<file path="config.mk">
export PLATFORM = asap7
export DESIGN_NAME = adder_ref_4bit
export DESIGN_NICKNAME = d
export VERILOG_FILES = /design/src/rtl/adder_chk_pkg.sv /design/src/rtl/adder_ref_4bit.sv
export SDC_FILE = /design/constraint.sdc
export NUM_CORES = 1
export LEC_CHECK = 0
export BUFFER_PORTS_ARGS = -buffer_cell BUFx4_ASAP7_75t_R
export CAP_MARGIN = 15
export CORE_AREA = 3 3 7.1 7.3
export CORNER = BC
export DETAILED_ROUTE_END_ITERATION = 10
export DIE_AREA = 0 0 10.1 10.3
export GPL_ROUTABILITY_DRIVEN = 1
export PLACE_DENSITY_LB_ADDON = 0.2
export SYNTH_ARGS = -nofsm -noshare
export SYNTH_HDL_FRONTEND = slang
export SYNTH_SLANG_ARGS = --single-unit
</file>
<file path="constraint.sdc">
# times in ps, capacitances in fF
create_clock -name vclk -period 393
set_input_delay 39.3 -clock vclk [all_inputs]
set_output_delay 39.3 -clock vclk [all_outputs]
set_load 3 [all_outputs]
</file>
<file path="src/rtl/adder_chk_pkg.sv">
// Shared types and widths for the 4-bit adder response checker.
// Holds the FSM state encoding and the captured-operand record.
package adder_chk_pkg;

    localparam int OPW  = 4;
    localparam int CNTW = 9;

    typedef enum logic [1:0] {
        ST_IDLE = 2'd0,
        ST_RUN  = 2'd1,
        ST_DONE = 2'd2
    } chk_state_e;

    typedef struct packed {
        logic [OPW-1:0] a;
        logic [OPW-1:0] b;
        logic           cin;
    } operand_t;

endpackage

</file>
<file path="src/rtl/adder_ref_4bit.sv">
// Golden 4-bit adder: a + b + c_in at full 5-bit width, purely combinational.
module adder_ref_4bit
    import adder_chk_pkg::*;
(
    input  logic [OPW-1:0] a,
    input  logic [OPW-1:0] b,
    input  logic           c_in,
    output logic [OPW:0]   result
);

    assign result = {1'b0, a} + {1'b0, b} + {{OPW{1'b0}}, c_in};

endmodule

</file>
* After elaboration in Yosys (flattened, before gate mapping)
Index checks and enable logic that the tools add are counted.
Cells by class: order comparisons 0, $mul 0, shifts and indexed selects 0, bitwise operators 0, multiplexer cells 0, div/mod/pow operators 0, reductions and logical operators 0, eq/ne operators 0, add/sub/neg operators 2
Operators by type and width (number):
- 4-bit by 4-bit adder with 5-bit output | 1
- 5-bit by 1-bit adder with 5-bit output | 1
Storage, ports and cells: bits in read-only memories 0, bits in writable memories 0, latch bits 0, output and inout port bits 5, register bits 0, memories 0

* Logic depth before layout (Yosys ltp)
depth after elaboration 2, depth in mapped cells 6

* Least setup slack after synthesis
Ideal clock, no wire load.
path type in2out, start point input port b[0], end point output port result[2], arrival time 148.5 ps, setup slack 205.2 ps, stages 5, cell sequence FAx1 > INVx3 > FAx1 > XOR2x2 > XNOR2x2
Between the ends: cells in the longest elaborated chain, start to end 2
RTL lines:
- start: declaration | RTL line adder_ref_4bit.sv:6 | input logic [OPW-1:0] b,
- 4-bit by 4-bit adder with 5-bit output | RTL line adder_ref_4bit.sv:11 | assign result = {1'b0, a} + {1'b0, b} + {{OPW{1'b0}}, c_in};
- 5-bit by 1-bit adder with 5-bit output | RTL line adder_ref_4bit.sv:11
- end: declaration | RTL line adder_ref_4bit.sv:8 | output logic [OPW:0] result
Every way passes these cells.

* Worst setup path in the final report
Same ends and word-level chain as after synthesis.

==> results.txt <==
The flow ran to the end, and the final reports show no timing, DRC or antenna violations. The required time of the critical path came out at 354 ps. The count of nets after finishing came out at 41. After detailed placement, the design holds a cell count of 58. The final-report max-slew violation count came out at 0. The headroom to the max-slew limit is 0.884. The leakage power of the design is 2.60 nW. The placer congestion estimate is 0.455.

The total setup buffers inserted after CTS came out at 0. The tightest min-delay check is of the in2out type. Hold timing on the final database bottoms out at a slack of 128 ps. Synthesis produced 14 cells. The worst hold path begins at a[3]. At the placement stage, the worst setup path has a slack of 166 ps. Clock buffers in the final layout number 0.

The number of buffers added on ports is 14. From bottom edge to top edge, the die measures 10.3 µm. Of all nets on the critical path, the largest fanout is 2.

The first global-routing pass estimated 110 µm of wire. The setup TNS after final layout came out at 0 ps. The worst supply voltage drop on vdd is 0.753 mV. Of the available clock period, the critical path in the final layout requires 0.574. Dividing total power by cell area gives a power density of 5500 nW/µm². The number of instances on the worst hold path came out at 3. The number of maximum-capacitance violations is 0. The worst endpoint data arrival time is 186 ps.

The slew at the pin closest to its max-slew limit came out at 37.2 ps. The cell area that synthesis handed to floorplanning was 1.79 µm². The post-synthesis cell type with the largest combined area is MAJx2.

In this run, post-CTS repair resized a total of 0 instances. The count of yosys warnings during synthesis came out at 1. The number of placed I/O pins came out at 14. STA classifies the critical path endpoint as a primary output.

The area of all sequential standard cells is 0 µm². By instance count, the leading cell after synthesis is MAJx2. Setup violations remaining at the end of the flow were counted as 0. Static timing analysis puts the maximum clock frequency at 4.43 GHz. Setup repair after global routing left no endpoint under its margin. The total cell area at the placement stage is 4.10 µm². The number of nets in the synthesized netlist is 25.

The final critical-path setup slack came out at 167 ps. Of the post-synthesis cell area, the dominant cell type holds 0.293. The sequential share of the synthesized area is 0. The area inside the core boundary is 16.4 µm². The via density per instance came out at 3.03.

The die width came out at 10.1 µm. The total length of routed wires came out at 70 µm. The effective utilization at floorplan came out at 0.109.

The number of rows in the core area is 15. The total die area is 104 µm². The number of global-route vias before repair came out at 192. The worst setup path is of the in2out kind. STA classifies the critical path startpoint as a primary input.

The worst setup path startpoint is b[0]. The remaining antenna violation count after routing is 0. The count of different cell masters after synthesis is 7. The largest net degree at the start of global routing came out at 4. After synthesis, the cell types taking the most area are MAJx2 (29%), FAx1 (23%), XNOR2x2 (18%). The number of hold violations in the final report is 0. The average footprint of a synthesized cell came out at 0.128 µm². The total DRC errors in the routed layout is 0. The residual overflow from global routing is 0. The number of buffers inserted for hold repair after clock tree synthesis is 0.

The endpoint with the worst hold slack is result[4]. The first-iteration detailed-routing DRC count is 0. The proportion of layout cells with a drive suffix above 1 is 0.786. The number of fill cells in the layout came out at 85. The area added between synthesis and finish came out at 128%. The filler-free cell count of the finished design came out at 58. The via count of the routed design came out at 176. The area of all placed cells without fillers is 4.10 µm². The average wire per cell in the routed design came out at 1.21 µm. For this run, the detailed router's first-pass iteration total came to 1. The diode insertion count for antenna repair came out at 0. The final critical path time including I/O delays and setup came out at 226 ps. Across every metal layer, demand over resource in global routing totals 0.00836. The count of flip-flops and latches came out at 0.

The commonest cells after synthesis are MAJx2 (4), INVx1 (3), FAx1 (2), XNOR2x2 (2).
## power by group
group,total (mW),internal (mW),switching (mW)
Sequential,0,0,0
Clock,0,0,0
Combinational,0.0225,0.0134,0.00913
## area by class of cell
type	count	area (µm²)	area share
tap	30	0.875	0.214
multi-input combinational	10	1.59	0.388
inverter	4	0.204	0.0498
timing repair buffer	14	1.43	0.349
## logic make-up (layout without fill, tap and decap cells)
logic type	Yosys count	in the layout	synth area share
adders and majority gates	6	6	0.520
xor gates and xnor gates	4	4	0.366
buffers and inverters	4	18	0.114
## worst max path at each step
stage                           end  slack, ps  cells after the start
after detailed placement  result[2]        166                      7
after floorplan           result[2]        205                      5
after global routing      result[2]        162                      7
final                     result[2]        167                      7
after global placement    result[2]        166                      7
after CTS                 result[2]        166                      7
## routing by layer
metal  wire (µm)  GRT usage
M2            19     0.0124
M3            18     0.0102
M4            27     0.0173
M5             5    0.00380
M6             0          0
M7             0          0
## worst max-delay path, stage by stage
cell,delay [ps]
BUFx4,17
FAx1,23
INVx3,9
FAx1,22
XOR2x2,31
XNOR2x2,24
BUFx4,20
## cells in the final DEF, fill, tap and decap left out
cell type and instances:
XOR2x2 1, XNOR2x2 2, XNOR2x1 1, BUFx4 14, INVx3 1, FAx1 2, MAJx2 4, INVx1 3
## through the flow
step,power (mW),util
2_1_floorplan,0.0117,-
3_3_place_gp,0.0228,0.250
3_5_place_dp,0.0229,0.250
4_1_cts,0.0230,0.250
5_1_grt,0.0237,0.250
6_report,0.0225,0.250
No activity file was read; power rests on OpenSTA's default activity.
